File: src/rtl/wb_stage.sv
// Purpose: RV32 writeback stage; load extraction/extension, register file write, retire/exception pulses.
// Latency: non-load 1 cycle to write; load 1 cycle after dmem_rvalid_i (min 2 cycles handshake-to-accept).
// Backpressure: mem_ready_o=1 only in IDLE; deasserted while a load waits for dmem_rvalid_i.
//
// Ports: clk_i/rst_ni (async active-low); mem_* from MEM stage (valid/ready);
//        dmem_rvalid_i/dmem_rdata_i load return; write_reg_addr/write_reg_data/wen to the
//        register file; retire_o/load_exc_o single-cycle pulses; instret_o retire count.
// Option: define WB_INSTRET_EN to build the 64-bit instret counter (otherwise tied to 0).
module wb_stage #(
    parameter int XLEN = 32
) (
    input  logic            clk_i,
    input  logic            rst_ni,
    input  logic            mem_valid_i,
    output logic            mem_ready_o,
    input  logic [4:0]      mem_rd_i,
    input  logic            mem_reg_write_i,
    input  logic            mem_is_load_i,
    input  logic [2:0]      mem_funct3_i,
    input  logic [1:0]      mem_addr_lo_i,
    input  logic [XLEN-1:0] mem_result_i,
    input  logic            dmem_rvalid_i,
    input  logic [XLEN-1:0] dmem_rdata_i,
    output logic [4:0]      write_reg_addr,
    output logic [XLEN-1:0] write_reg_data,
    output logic            wen,
    output logic            retire_o,
    output logic            load_exc_o,
    output logic [63:0]     instret_o
);

    typedef enum logic {IDLE, WAIT_LOAD} state_t;

    state_t          state_q, state_d;
    logic [4:0]      rd_q, rd_d;
    logic [2:0]      funct3_q, funct3_d;
    logic [1:0]      addr_lo_q, addr_lo_d;
    logic            reg_write_q, reg_write_d;
    logic [4:0]      waddr_q, waddr_d;
    logic [XLEN-1:0] wdata_q, wdata_d;
    logic            wen_q, wen_d;
    logic            retire_q, retire_d;
    logic            exc_q, exc_d;

    logic            load_bad;
    logic [7:0]      sel_byte;
    logic [15:0]     sel_half;
    logic [XLEN-1:0] load_val;

    assign mem_ready_o = (state_q == IDLE);

    // Illegal width codes (011, 110, 111) and misaligned halfword/word accesses
    // are rejected at the handshake so no memory response is ever awaited.
    always_comb begin
        load_bad = 1'b0;
        unique case (mem_funct3_i)
            3'b000, 3'b100: load_bad = 1'b0;
            3'b001, 3'b101: load_bad = mem_addr_lo_i[0];
            3'b010:         load_bad = (mem_addr_lo_i != 2'b00);
            default:        load_bad = 1'b1;
        endcase
    end

    // Extraction uses the offset and width captured at the handshake.
    always_comb begin
        sel_byte = 8'h00;
        unique case (addr_lo_q)
            2'd0: sel_byte = dmem_rdata_i[7:0];
            2'd1: sel_byte = dmem_rdata_i[15:8];
            2'd2: sel_byte = dmem_rdata_i[23:16];
            2'd3: sel_byte = dmem_rdata_i[31:24];
        endcase
        sel_half = addr_lo_q[1] ? dmem_rdata_i[31:16] : dmem_rdata_i[15:0];
        load_val = dmem_rdata_i;
        unique case (funct3_q)
            3'b000:  load_val = {{24{sel_byte[7]}}, sel_byte};
            3'b001:  load_val = {{16{sel_half[15]}}, sel_half};
            3'b100:  load_val = {24'h000000, sel_byte};
            3'b101:  load_val = {16'h0000, sel_half};
            default: load_val = dmem_rdata_i;
        endcase
    end

    always_comb begin
        state_d     = state_q;
        rd_d        = rd_q;
        funct3_d    = funct3_q;
        addr_lo_d   = addr_lo_q;
        reg_write_d = reg_write_q;
        waddr_d     = waddr_q;
        wdata_d     = wdata_q;
        wen_d       = 1'b0;
        retire_d    = 1'b0;
        exc_d       = 1'b0;
        unique case (state_q)
            IDLE: begin
                if (mem_valid_i) begin
                    if (!mem_is_load_i) begin
                        waddr_d  = mem_rd_i;
                        wdata_d  = mem_result_i;
                        wen_d    = mem_reg_write_i && (mem_rd_i != 5'd0);
                        retire_d = 1'b1;
                    end else if (load_bad) begin
                        exc_d = 1'b1;
                    end else begin
                        rd_d        = mem_rd_i;
                        funct3_d    = mem_funct3_i;
                        addr_lo_d   = mem_addr_lo_i;
                        reg_write_d = mem_reg_write_i;
                        state_d     = WAIT_LOAD;
                    end
                end
            end
            WAIT_LOAD: begin
                if (dmem_rvalid_i) begin
                    waddr_d  = rd_q;
                    wdata_d  = load_val;
                    wen_d    = reg_write_q && (rd_q != 5'd0);
                    retire_d = 1'b1;
                    state_d  = IDLE;
                end
            end
            default: state_d = IDLE;
        endcase
    end

    always_ff @(posedge clk_i or negedge rst_ni) begin
        if (!rst_ni) begin
            state_q     <= IDLE;
            rd_q        <= '0;
            funct3_q    <= '0;
            addr_lo_q   <= '0;
            reg_write_q <= 1'b0;
            waddr_q     <= '0;
            wdata_q     <= '0;
            wen_q       <= 1'b0;
            retire_q    <= 1'b0;
            exc_q       <= 1'b0;
        end else begin
            state_q     <= state_d;
            rd_q        <= rd_d;
            funct3_q    <= funct3_d;
            addr_lo_q   <= addr_lo_d;
            reg_write_q <= reg_write_d;
            waddr_q     <= waddr_d;
            wdata_q     <= wdata_d;
            wen_q       <= wen_d;
            retire_q    <= retire_d;
            exc_q       <= exc_d;
        end
    end

    assign write_reg_addr = waddr_q;
    assign write_reg_data = wdata_q;
    assign wen            = wen_q;
    assign retire_o       = retire_q;
    assign load_exc_o     = exc_q;

`ifdef WB_INSTRET_EN
    logic [63:0] instret_q, instret_d;

    // Counts the registered retire pulse, so the count trails retire_o by one cycle.
    always_comb begin
        instret_d = instret_q;
        if (retire_q) instret_d = instret_q + 64'd1;
    end

    always_ff @(posedge clk_i or negedge rst_ni) begin
        if (!rst_ni) instret_q <= '0;
        else         instret_q <= instret_d;
    end

    assign instret_o = instret_q;
`else
    assign instret_o = 64'd0;
`endif

endmodule

File: config.mk
export PLATFORM = asap7
export DESIGN_NAME = wb_stage
export DESIGN_NICKNAME = d
export VERILOG_FILES = /design/src/rtl/wb_stage.sv
export SDC_FILE = /design/constraint.sdc
export NUM_CORES = 1
export LEC_CHECK = 0
export BUFFER_PORTS_ARGS = -buffer_cell BUFx2_ASAP7_75t_R
export CELL_PAD_IN_SITES_DETAIL_PLACEMENT = 1
export CELL_PAD_IN_SITES_GLOBAL_PLACEMENT = 1
export CORE_MARGIN = 1
export CORE_UTILIZATION = 37
export CORNER = TC
export CTS_BUF_LIST = BUFx8_ASAP7_75t_R
export DETAILED_ROUTE_END_ITERATION = 10
export PLACE_DENSITY_LB_ADDON = 0.1
export SLEW_MARGIN = 20
export SYNTH_ARGS = -nofsm -noshare
export SYNTH_HDL_FRONTEND = slang
export SYNTH_SLANG_ARGS = --single-unit
File: constraint.sdc
# times in ps, capacitances in fF
create_clock -name clk_i -period 350 [get_ports clk_i]
set_input_delay 0 -clock clk_i [delete_from_list [all_inputs] [get_ports clk_i]]
set_output_delay 0 -clock clk_i [all_outputs]
set_load 5 [all_outputs]
After elaboration in Yosys (flattened, before gate mapping)
Cells that the tools add are included.

Equal/unequal tests: 13. Mux-type cells: 29. Bitwise gates (word level): 2. Reduce and logical (&&, ||, !) cells: 12.

Operators with widths (number): 32-bit case mux with 4 select lines (1); 32-bit 2-to-1 mux (3); 32-bit case mux with 2 select lines (1); 8-bit case mux with 4 select lines (1); 16-bit 2-to-1 mux (1); 5-bit 2-to-1 mux (3); 1-bit 2-to-1 mux (14); 3-bit == test (second input constant) (4); 5-bit case mux with 2 select lines (1); 5-bit nonzero test (2); 3-bit by 1-bit == test with 1-bit output (second input constant) (2); 3-bit logical NOT (2); 2-bit inequality test (second input constant) (3); 1-bit case mux with 2 select lines (3); 2-bit == test (second input constant) (2); 4-bit AND reduction (1); 2-bit OR reduction (2); 3-bit by 2-bit == test with 1-bit output (second input constant) (1); 1-bit case mux with 3 select lines (1); 3-bit AND reduction (1); 2-bit by 1-bit == test with 1-bit output (second input constant) (1); 1-bit logical AND (2); 2-bit logical NOT (1); 1-bit NOT (2); 2-bit nonzero test (1).

Register bits after elaboration: 52. Output and inout bits: 105. Word-level logic and storage cells: 66.

Longest topological paths before layout
Gate-level depths: netlist of the first run.

Depth after elaboration: 7. Mapped depth: 7.

Worst setup path after synthesis of the first run
OpenSTA, ideal clock, no wires.

Path kind: register to register. From: register state_q. To: register wdata_q[8] (netlist: write_reg_data[8]). Arrival time: 266.6 ps. Required time: 327.7 ps. Setup slack: 61.1 ps. Cell stages (with the launch flop): 8. Clock period less this slack: 288.9 ps. Cells stage by stage: DFFASRHQNx1 BUFx4f AND2x2 AOI22x1 INVx2 BUFx3 AO32x1 AOI21x1.

Word-level cells in the longest chain between the ends: 3. Elaborated cells between the ends (all ways): 6.

RTL lines: start, declared (RTL line 34) `state_t state_q, state_d;`; start signal, assigned (RTL line 140) `state_q <= state_d;`; 1-bit NOT (no line); 2-bit inequality test (no line); 3-bit AND reduction (no line); end signal, assigned (RTL line 146) `wdata_q <= wdata_d;`; end, declared (RTL line 40) `logic [XLEN-1:0] wdata_q, wdata_d;`.

Parallel ways exist; a longest one is shown, timed or not. A chain may end at the register's enable or synchronous reset.

Worst setup path after layout of the first run
From: register state_q. To: register wdata_q[25] (netlist: write_reg_data[25]).

Same word-level chain as after synthesis.

==> results of run 1 <==
==> worst reg2reg max path, stage by stage, from the launching register on <==
cell and delay (ps):
DFFASRHQNx1 79, INVx2 42, AOI22x1 25, BUFx6f 35, OR3x1 75, OA211x2 37
BUFx2 20
==> Yosys cell counts <==
| master | count |
|---|---|
| INVx1 | 52 |
| OR3x1 | 20 |
| BUFx6f | 2 |
| OR4x1 | 1 |
| BUFx4f | 2 |
| BUFx2 | 82 |
| AOI221x1 | 1 |
| DFFASRHQNx1 | 52 |
| BUFx3 | 4 |
| OR5x1 | 1 |
| AOI22x1 | 1 |
| AO32x1 | 4 |
| AO21x1 | 31 |
| AOI21x1 | 11 |
| AND2x4 | 1 |
| AO22x1 | 9 |
| AND5x1 | 1 |
| TIEHIx1 | 1 |
| TIELOx1 | 1 |
| INVx2 | 2 |
| NAND2x1 | 39 |
| OR2x2 | 5 |
| OA22x2 | 1 |
| AND2x2 | 23 |
| AO22x2 | 1 |
| OAI21x1 | 12 |
| AND3x1 | 5 |
| AO221x1 | 9 |
| OA211x2 | 25 |
| OA21x2 | 34 |
==> layout make-up <==
class,count,area share [%]
clock buffer,5,1.25
multi-input combinational,235,34.2
tie,116,7.26
clock inverter,3,0.313
tap,88,3.67
timing repair buffer,199,21.7
inverter,54,3.42
sequential,52,28.2
==> cell families after synthesis <==
| logic type | synth area share (%) |
|---|---|
| compound gates | 29.0 |
| simple gates | 16.1 |
| other cells | 0.165 |
| flops | 37.2 |
| buf+inv | 17.5 |
==> power breakdown <==
part	switching (mW)	internal (mW)
Combinational	0.215	0.158
Sequential	0.0333	0.217
Clock	0.0607	0.0523
==> metrics by stage <==
step                      std cells  area (um2)  power (mW)
final                           752        69.9       0.737
after global routing            752        69.9       0.764
after CTS                       739        68.6       0.733
after detailed placement        675        63.4       0.607
after global placement          675        63.4       0.605
after floorplan                 547        57.9       0.537
==> cell usage in the layout, fill, tap and decap left out, drive strengths merged <==
cell type  Yosys  routed
BUF           90     204
OR3           20      20
AOI22          1       1
AO22          10      10
AO21          31      31
AOI21         11      11
AND2          24      24
AND3           5       5
AO221          9       9
AND5           1       1
OA21          34      34
OA211         25      25
AOI221         1       1
NAND2         39      39
TIELO          1      64
OA22           1       1
OR4            1       1
DFFASRHQN     52      52
OR5            1       1
OR2            5       5
TIEHI          1      52
AO32           4       4
INV           54      57
OAI21         12      12
==> sequential cells by signal, summed over array words and instances, names as in the netlist <==
name,cells
write_reg_data,32
funct3_q,3
rd_q,5
retire_o,1
addr_lo_q,2
state_q,1
load_exc_o,1
reg_write_q,1
write_reg_addr,5
wen,1
==> final timing paths <==
path | endpoint | slack, ps
worst max-delay path | write_reg_data[25] | 33
worst min-delay path | write_reg_data[27] | 0.7
worst max register to register | write_reg_data[25] | 33
worst min register to register | write_reg_addr[3] | 58
max in group asynchronous | write_reg_data[7] | 309
min in group asynchronous | write_reg_data[10] | 14
==> per-layer routing <==
layer  vias to the layer above  global-route usage, %  wire [um]
M1                        1733                      -          -
M2                        2492                   21.0        587
M3                         317                   16.5        651
M4                          90                   3.27        146
M5                           0                   3.75        101
M6                           0                      0          0
M7                           -                      0          0
==> qor.csv, run 1 <==
metric,value,unit
rsz0062_at_grt,false,
cts_tree,built,
drt_iter0_drc,89,
synth.avg_cell_area,0.122,um2
worst_pin_slew,158,ps
finalHoldViolations,0,
max_freq,3160,MHz
dpl_worst_slack,60.3,ps
rows,44,
clk_latency,51,ps
grt_pass1_wl,2.25,mm
cts_resized,0,
critPathCaptureType,flip-flop,
max_stage_delay,79,ps
syn_to_final_growth,32.0,%
whs_path_depth,3,
grt_util_all_layers,9.03,%
synth_area,53.0,um2
fill_cells,1108,
ys_seq_elements,52,
cts_sinks,52,
pin_count,185,
synthTopCellsByArea,"DFFASRHQNx1, BUFx2, OA21x2, NAND2x1, OA211x2",
firstDrtPassIters,4,
die_h,14.0,um
totalWireLength,1.49,mm
grt_pass1_vias,4430,
worstSetupPathType,reg -> reg,
ant_nets,0,
cts_setup_buffers,0,
relSlewSlack,50.6,%
hp-class,in -> reg,
path_buf_inv,3,
fin_crit,317,ps
crit_family,buffers and inverters,
seq_area,19.7,um2
vias,4632,
holdBufCountCts,56,
maxCapViolCount,0,
synth_area_leader_cell,DFFASRHQNx1,
initial_core_util,37.4,%
diodes,0,
core,142,um2
worstPathRequired,397,ps
hold_path.startpoint,mem_result_i[27],
ir_drop,2.31,mV
cp-start-kind,flip-flop,
crit_chain,INVx2 > AOI22x1 > BUFx6f > OR3x1 > OA211x2 > BUFx2,
clock-root-buffer,BUFx8,
detail_route.wl_per_cell,1.98,um
timing.hold.ws,0.664,ps
powerDensity,10500,mW/mm2
netlist_instances,433,
yosys.area.top_type_share,37.2,%
finalClockSkew,3.79,ps
setup_ws,33.2,ps
gp_congestion,0.565,
drc,0,
min_period_over_period,90.5,%
die_area,195,um2
synth_seq_area_share,37.2,%
clockBufferDepth,2,
die_w,14.0,um
final_max_slew_viol_count,0,
r2r_start,state_q,
cp.arrival,363,ps
cts_buffers,5,
cts.htree.levels,2,
outcome,"complete, no violations",
power_leakage,47.8,nW
nets,743,
reg2reg_depth,6,
clk_pin_slew_worst_paths,20,ps
setup_viol,0,
yosysWarnings,1,
worstPathMaxFanout,69,
fin_util,49.3,%
grt_max_degree,70,
critical-path-slowest-cell,DFFASRHQNx1,
yosys.cell_types.count,30,
multi_input_area,23.9,um2
gr-total-overflow,0,
crit_start,state_q,
numPortBuffers,120,
drive_above_1_share,45.0,%
cp.depth,6,
fin_setup_tns,0,ps
drt-vias-per-instance,6.16,
dp_hpwl,1.12,mm
Note: power is estimated with default switching activity, not from simulation.
==> run 2, diff against run 1 <==
--- a/config.mk
+++ b/config.mk
@@ -5,11 +5,12 @@
 export SDC_FILE = /design/constraint.sdc
 export NUM_CORES = 1
 export LEC_CHECK = 0
+export ABC_AREA = 1
 export BUFFER_PORTS_ARGS = -buffer_cell BUFx2_ASAP7_75t_R
 export CELL_PAD_IN_SITES_DETAIL_PLACEMENT = 1
 export CELL_PAD_IN_SITES_GLOBAL_PLACEMENT = 1
 export CORE_MARGIN = 1
-export CORE_UTILIZATION = 37
+export CORE_UTILIZATION = 38
 export CORNER = TC
 export CTS_BUF_LIST = BUFx8_ASAP7_75t_R
 export DETAILED_ROUTE_END_ITERATION = 10
==> run 2 against run 1 <==
Effect of this change:
- worst hold slack worse by 0.59 ps
- design area up 9.6%
- final cell count up 9.6%
- largest power group unchanged
- via count up 4.7%
- flip-flop and latch count unchanged
- area after synthesis up 6.6%
- worst setup slack worse by 1.3 ps
- utilization up 3.8 points
==> qor.csv, run 2 <==
metric,value,unit
synth.avg_cell_area,0.123,um2
stdcell_count,824,
pwr-share-comb,52.7,%
synth_commonest_cells,"BUFx2, OAI21x1, INVx1",
cpMostUsedCell,AOI21x1,
powerDensity,9790,mW/mm2
wl_m4,150,um
post-place-cells,705,
cts_setup_buffers,0,
route.m3.wl,786,um
yosys.area.top_type_share,34.9,%
ant_nets,0,
grt_util_all_layers,9.55,%
worstPathRequired,396,ps
ys.flop_type,DFFASRHQNx1,
fin_crit,318,ps
clockBufferDepth,2,
numPortBuffers,120,
largest_reg_flops,32,
crit_family,buffers and inverters,
dpl_worst_slack,42.8,ps
die_h,14.2,um
syn_to_final_growth,35.8,%
drt_iter0_drc,65,
synth_area_leader_cell,DFFASRHQNx1,
yosys.cell_types.count,29,
clk_latency,50,ps
worstPathMaxFanout,23,
outcome,"complete, no violations",
fill_cells,1175,
finalHoldViolations,0,
diodes,0,
firstDrtPassIters,3,
cp-start-kind,flip-flop,
setup_viol,0,
worstSetupPathType,reg -> reg,
vias,4851,
yosysWarnings,1,
relSlewSlack,60.4,%
max_stage_delay,70,ps
switching_share,44.9,%
gp_congestion,0.540,
yosysMostFrequentCell,BUFx2,
p_seq_share,31.5,%
cts_sinks,52,
grt_max_degree,53,
finalClockSkew,2.87,ps
grt_pass1_wl,2.42,mm
min_period_over_period,90.9,%
fin_setup_tns,0,ps
initial_core_util,39.1,%
die_w,14.2,um
totalWireLength,1.57,mm
pwr-share-clk,15.7,%
switchingPower,0.337,mW
p_int,0.413,mW
final_max_slew_viol_count,0,
timing.hold.ws,0.0715,ps
critPathCaptureType,flip-flop,
gr-total-overflow,0,
critical-path-slowest-cell,DFFASRHQNx1,
cts_buffers,5,
synthTopCellsByArea,"DFFASRHQNx1, OAI21x1, BUFx2, AO21x1, AOI21x1",
hp-class,in -> reg,
maxCapViolCount,0,
worst_pin_slew,127,ps
layout_common_cells,"BUFx2, OAI21x1, TIELOx1",
core,144,um2
cts.htree.levels,2,
synth_area,56.4,um2
drt-vias-per-instance,5.89,
pin_count,185,
layout.cells.most_common,BUFx2,
grt_pass1_vias,5036,
async_reset_ff_share,100,%
power_leakage,53.2,nW
drc,0,
clk_pin_slew_worst_paths,18,ps
dp_hpwl,1.19,mm
die_area,201,um2
detail_route.wl_per_cell,1.91,um
rsz0062_at_grt,false,
crit_chain,INVx4 > OR3x1 > NAND2x2 > INVx2 > AOI21x1 > AOI21x1 > BUFx2,
ir_drop,2.55,mV
cp.arrival,364,ps
setup_ws,31.8,ps
netlist_instances,459,
fin_util,53.1,%
drive_above_1_share,41.0,%
synth_seq_area_share,34.9,%
ys_seq_elements,52,
nets,815,
path_buf_inv,3,
max_freq,3140,MHz
clock-root-buffer,BUFx8,
cts_tree,built,
drt-m2-wl,542,um
rows,44,
run 2: cell types whose count changed after synthesis, moves of 6 or more:
cell	before	now
NOR2x1	0	27
AND2x2	23	13
AOI211x1	0	6
NAND2x1	39	23
AO221x1	9	0
OAI21x1	12	67
AOI21x1	11	30
OA211x2	25	0
OR3x1	20	4
AO22x1	9	0
AO21x1	31	44
run 2: cells by family (layout without fill, tap and decap cells):
group / Yosys count / in the layout / synth area share (%)
buffers and inverters: 146 / 309 / 16.9
and+or+nand+nor: 79 / 79 / 13.1
DFF: 52 / 52 / 34.9
AOI/OAI and AO/OA: 180 / 180 / 34.9
other: 2 / 116 / 0.155
run 2: layer usage:
layer | GRT usage (%) | share of wire (%)
M7 | 0 | 0
M6 | 0 | 0
M5 | 3.85 | 6.0
M4 | 2.85 | 9.5
M3 | 20.5 | 50
M2 | 19.2 | 34
run 2: area by class of cell:
cell class	instances	area, um2	share of cell area, %
multi-input combinational	259	27.1	35.3
clock inverter	2	0.0875	0.114
timing repair buffer	243	18.4	24.0
clock buffer	6	1.05	1.37
tie	116	5.07	6.62
sequential	52	19.7	25.7
inverter	58	2.67	3.48
tap	88	2.57	3.35
run 2: worst reg2reg max path, delay by kind of cell (launching register included):
family | cells | stage delay (ps)
compound gates | 2 | 53
simple gates | 2 | 76
buf+inv | 3 | 115
flops | 1 | 70
run 2: power groups by stage:
stage / logic (mW) / registers [mW] / clock network [mW]
6_report: 0.395 / 0.236 / 0.118
5_1_grt: 0.414 / 0.239 / 0.124
4_1_cts: 0.393 / 0.237 / 0.119
3_5_place_dp: 0.362 / 0.241 / 0
3_3_place_gp: 0.359 / 0.240 / 0
2_1_floorplan: 0.301 / 0.234 / 0
run 2: worst paths after layout:
| path | from | to | slack, ps | depth (start not counted) |
|---|---|---|---|---|
| max | state_q | write_reg_data[0] | 32 | 7 |
| min | dmem_rvalid_i | state_q | 0.07 | 4 |
| max reg2reg | state_q | write_reg_data[0] | 32 | 7 |
| min reg2reg | write_reg_data[29] | write_reg_data[29] | 56 | 1 |
| max in group asynchronous | rst_ni | write_reg_data[1] | 309 | 5 |
| min in group asynchronous | rst_ni | write_reg_data[20] | 14 | 5 |
run 2: repair_timing:
item | in CTS | in global routing
hold buffers | 106 | 3
endpoints found under the hold margin | 55 | 8
gates resized for setup | 0 | 0
run 2: per-stage QoR:
stage,area [um2],total power [mW]
finish,76.6,0.750
global route,76.6,0.777
CTS,75.8,0.749
detailed placement,67.0,0.603
global placement,67.0,0.599
floorplan,61.4,0.534
==> run 3, diff against run 2 <==
--- a/config.mk
+++ b/config.mk
@@ -6,14 +6,14 @@
 export NUM_CORES = 1
 export LEC_CHECK = 0
 export ABC_AREA = 1
-export BUFFER_PORTS_ARGS = -buffer_cell BUFx2_ASAP7_75t_R
 export CELL_PAD_IN_SITES_DETAIL_PLACEMENT = 1
 export CELL_PAD_IN_SITES_GLOBAL_PLACEMENT = 1
 export CORE_MARGIN = 1
-export CORE_UTILIZATION = 38
+export CORE_UTILIZATION = 49
 export CORNER = TC
 export CTS_BUF_LIST = BUFx8_ASAP7_75t_R
 export DETAILED_ROUTE_END_ITERATION = 10
+export DONT_BUFFER_PORTS = 1
 export PLACE_DENSITY_LB_ADDON = 0.1
 export SLEW_MARGIN = 20
 export SYNTH_ARGS = -nofsm -noshare
==> run 3 against run 2 <==
Effect of this change:
- sequential power about the same
- worst setup slack lost 23 ps
- worst hold slack better by 0.74 ps
- via count decreased by 0.33%
- count of clock-buffer cells in the layout stayed put
- die area fell by 19%
- first-iteration DRC count grew 14%
- critical path depth increased by 3
- critical path type unchanged
- critical endpoint is now write_reg_data[30]
- largest cell class unchanged
==> qor.csv, run 3 (synthesis gave the netlist of run 2 again) <==
metric,value,unit
outcome,"complete, no violations",
worst_pin_slew,151,ps
clock-root-buffer,BUFx8,
worstPathMaxFanout,39,
grt_max_degree,53,
fin_setup_tns,0,ps
cts.htree.levels,2,
powerDensity,10100,mW/mm2
cp-start-kind,flip-flop,
critPathCaptureType,flip-flop,
largest_reg_flops,32,
gr-total-overflow,0,
totalWireLength,1.66,mm
hp-class,in -> reg,
setup_ws,9.19,ps
numPortBuffers,0,
dpl_worst_slack,58.1,ps
finalClockSkew,3.49,ps
die_w,12.7,um
die_h,12.7,um
ant_nets,0,
layout.cells.most_common,BUFx2,
p_int,0.402,mW
finalHoldViolations,0,
pin_count,185,
worstPathRequired,384,ps
drt-vias-per-instance,6.30,
switchingPower,0.337,mW
ir_drop,4.93,mV
dp_hpwl,1.07,mm
gp_congestion,0.540,
max_freq,2930,MHz
grt_pass1_wl,2.33,mm
relSlewSlack,52.7,%
final_max_slew_viol_count,0,
drc,0,
clk_latency,51,ps
clk_pin_slew_worst_paths,20,ps
wl_m4,206,um
detail_route.wl_per_cell,2.16,um
cts_setup_buffers,0,
grt_util_all_layers,11.2,%
vias,4835,
initial_core_util,50.1,%
layout_common_cells,"BUFx2, OAI21x1, TIELOx1",
switching_share,45.6,%
grt_pass1_vias,4453,
pwr-share-clk,16.0,%
min_period_over_period,97.4,%
rows,39,
core,113,um2
timing.hold.ws,0.809,ps
p_seq_share,32.2,%
fin_area,72.9,um2
cts_buffers,5,
cp.arrival,374,ps
rsz0062_at_grt,false,
firstDrtPassIters,4,
route.m3.wl,825,um
drt-m2-wl,517,um
dpl_cell_area,57.7,um2
worstSetupPathType,reg -> reg,
reg2reg_depth,10,
power_leakage,51.7,nW
clockBufferDepth,2,
syn_to_final_growth,29.1,%
pwr-share-comb,51.9,%
maxCapViolCount,0,
drt_iter0_drc,74,
fin_crit,341,ps
whs_path_depth,5,
diodes,0,
setup_viol,0,
nets,768,
cts_sinks,52,
fill_cells,991,
die_area,162,um2
cts_tree,built,
drive_above_1_share,37.0,%
==> run 3: cell count changes in the layout (fill, tap and decap cells not counted), sizes merged <==
cell  delta
BUF     -47
==> run 3: critical path: stages, from the launching register on <==
cell and delay (ps):
DFFASRHQNx1 71, INVx4 20, OR3x1 38, NAND2x2 20, BUFx6f 35, OA21x2 35, BUFx2 20, OAI21x1 10
BUFx2 24, OAI21x1 8, BUFx2 22
==> run 3: path summary, 6_finish.rpt <==
kind	startpoint	end	slack, ps
setup / recovery	state_q	write_reg_data[30]	9
hold / removal	mem_result_i[2]	write_reg_data[2]	0.8
setup reg to reg	state_q	write_reg_data[30]	9
hold reg to reg	rd_q[3]	rd_q[3]	73
max in group asynchronous	rst_ni	write_reg_data[19]	308
min in group asynchronous	rst_ni	write_reg_data[20]	14
==> run 3: layer usage <==
metal / vias to the layer above / GRT usage [%] / share of wire, %
M1: 1772 / - / -
M2: 2583 / 22.6 / 31
M3: 368 / 21.8 / 50
M4: 112 / 5.64 / 12
M5: 0 / 5.22 / 6.4
M6: 0 / 0 / 0
M7: - / 0 / 0
==> run 3: repair_timing <==
item	4_1_cts	5_1_grt
gates resized for setup	0	0
endpoints found under the hold margin	103	36
hold buffers	118	66
==> run 3: final cells by class <==
cell class	count	area, um2	area share (%)
inverters	58	2.67	3.66
clock inverters	2	0.0875	0.120
multi-input cells	259	27.1	37.2
clock buffers	6	1.05	1.44
repair buffers	196	14.9	20.5
flip-flops and latches	52	19.7	27.1
well taps	78	2.27	3.12
tie cells	116	5.07	6.96
==> run 3: power by group through the flow <==
stage / combinational [mW] / sequential [mW] / clock (mW)
2_1_floorplan: 0.301 / 0.234 / 0
3_3_place_gp: 0.300 / 0.240 / 0
3_5_place_dp: 0.304 / 0.241 / 0
4_1_cts: 0.354 / 0.237 / 0.119
5_1_grt: 0.400 / 0.241 / 0.123
6_report: 0.383 / 0.238 / 0.118
==> run 3: metrics by stage <==
| step | power (mW) | instances | util [%] |
|---|---|---|---|
| floorplan | 0.534 | 573 | - |
| global placement | 0.540 | 573 | 51.3 |
| detailed placement | 0.545 | 573 | 51.3 |
| CTS | 0.710 | 699 | 59.9 |
| global route | 0.764 | 767 | 64.7 |
| finish | 0.739 | 767 | 64.7 |
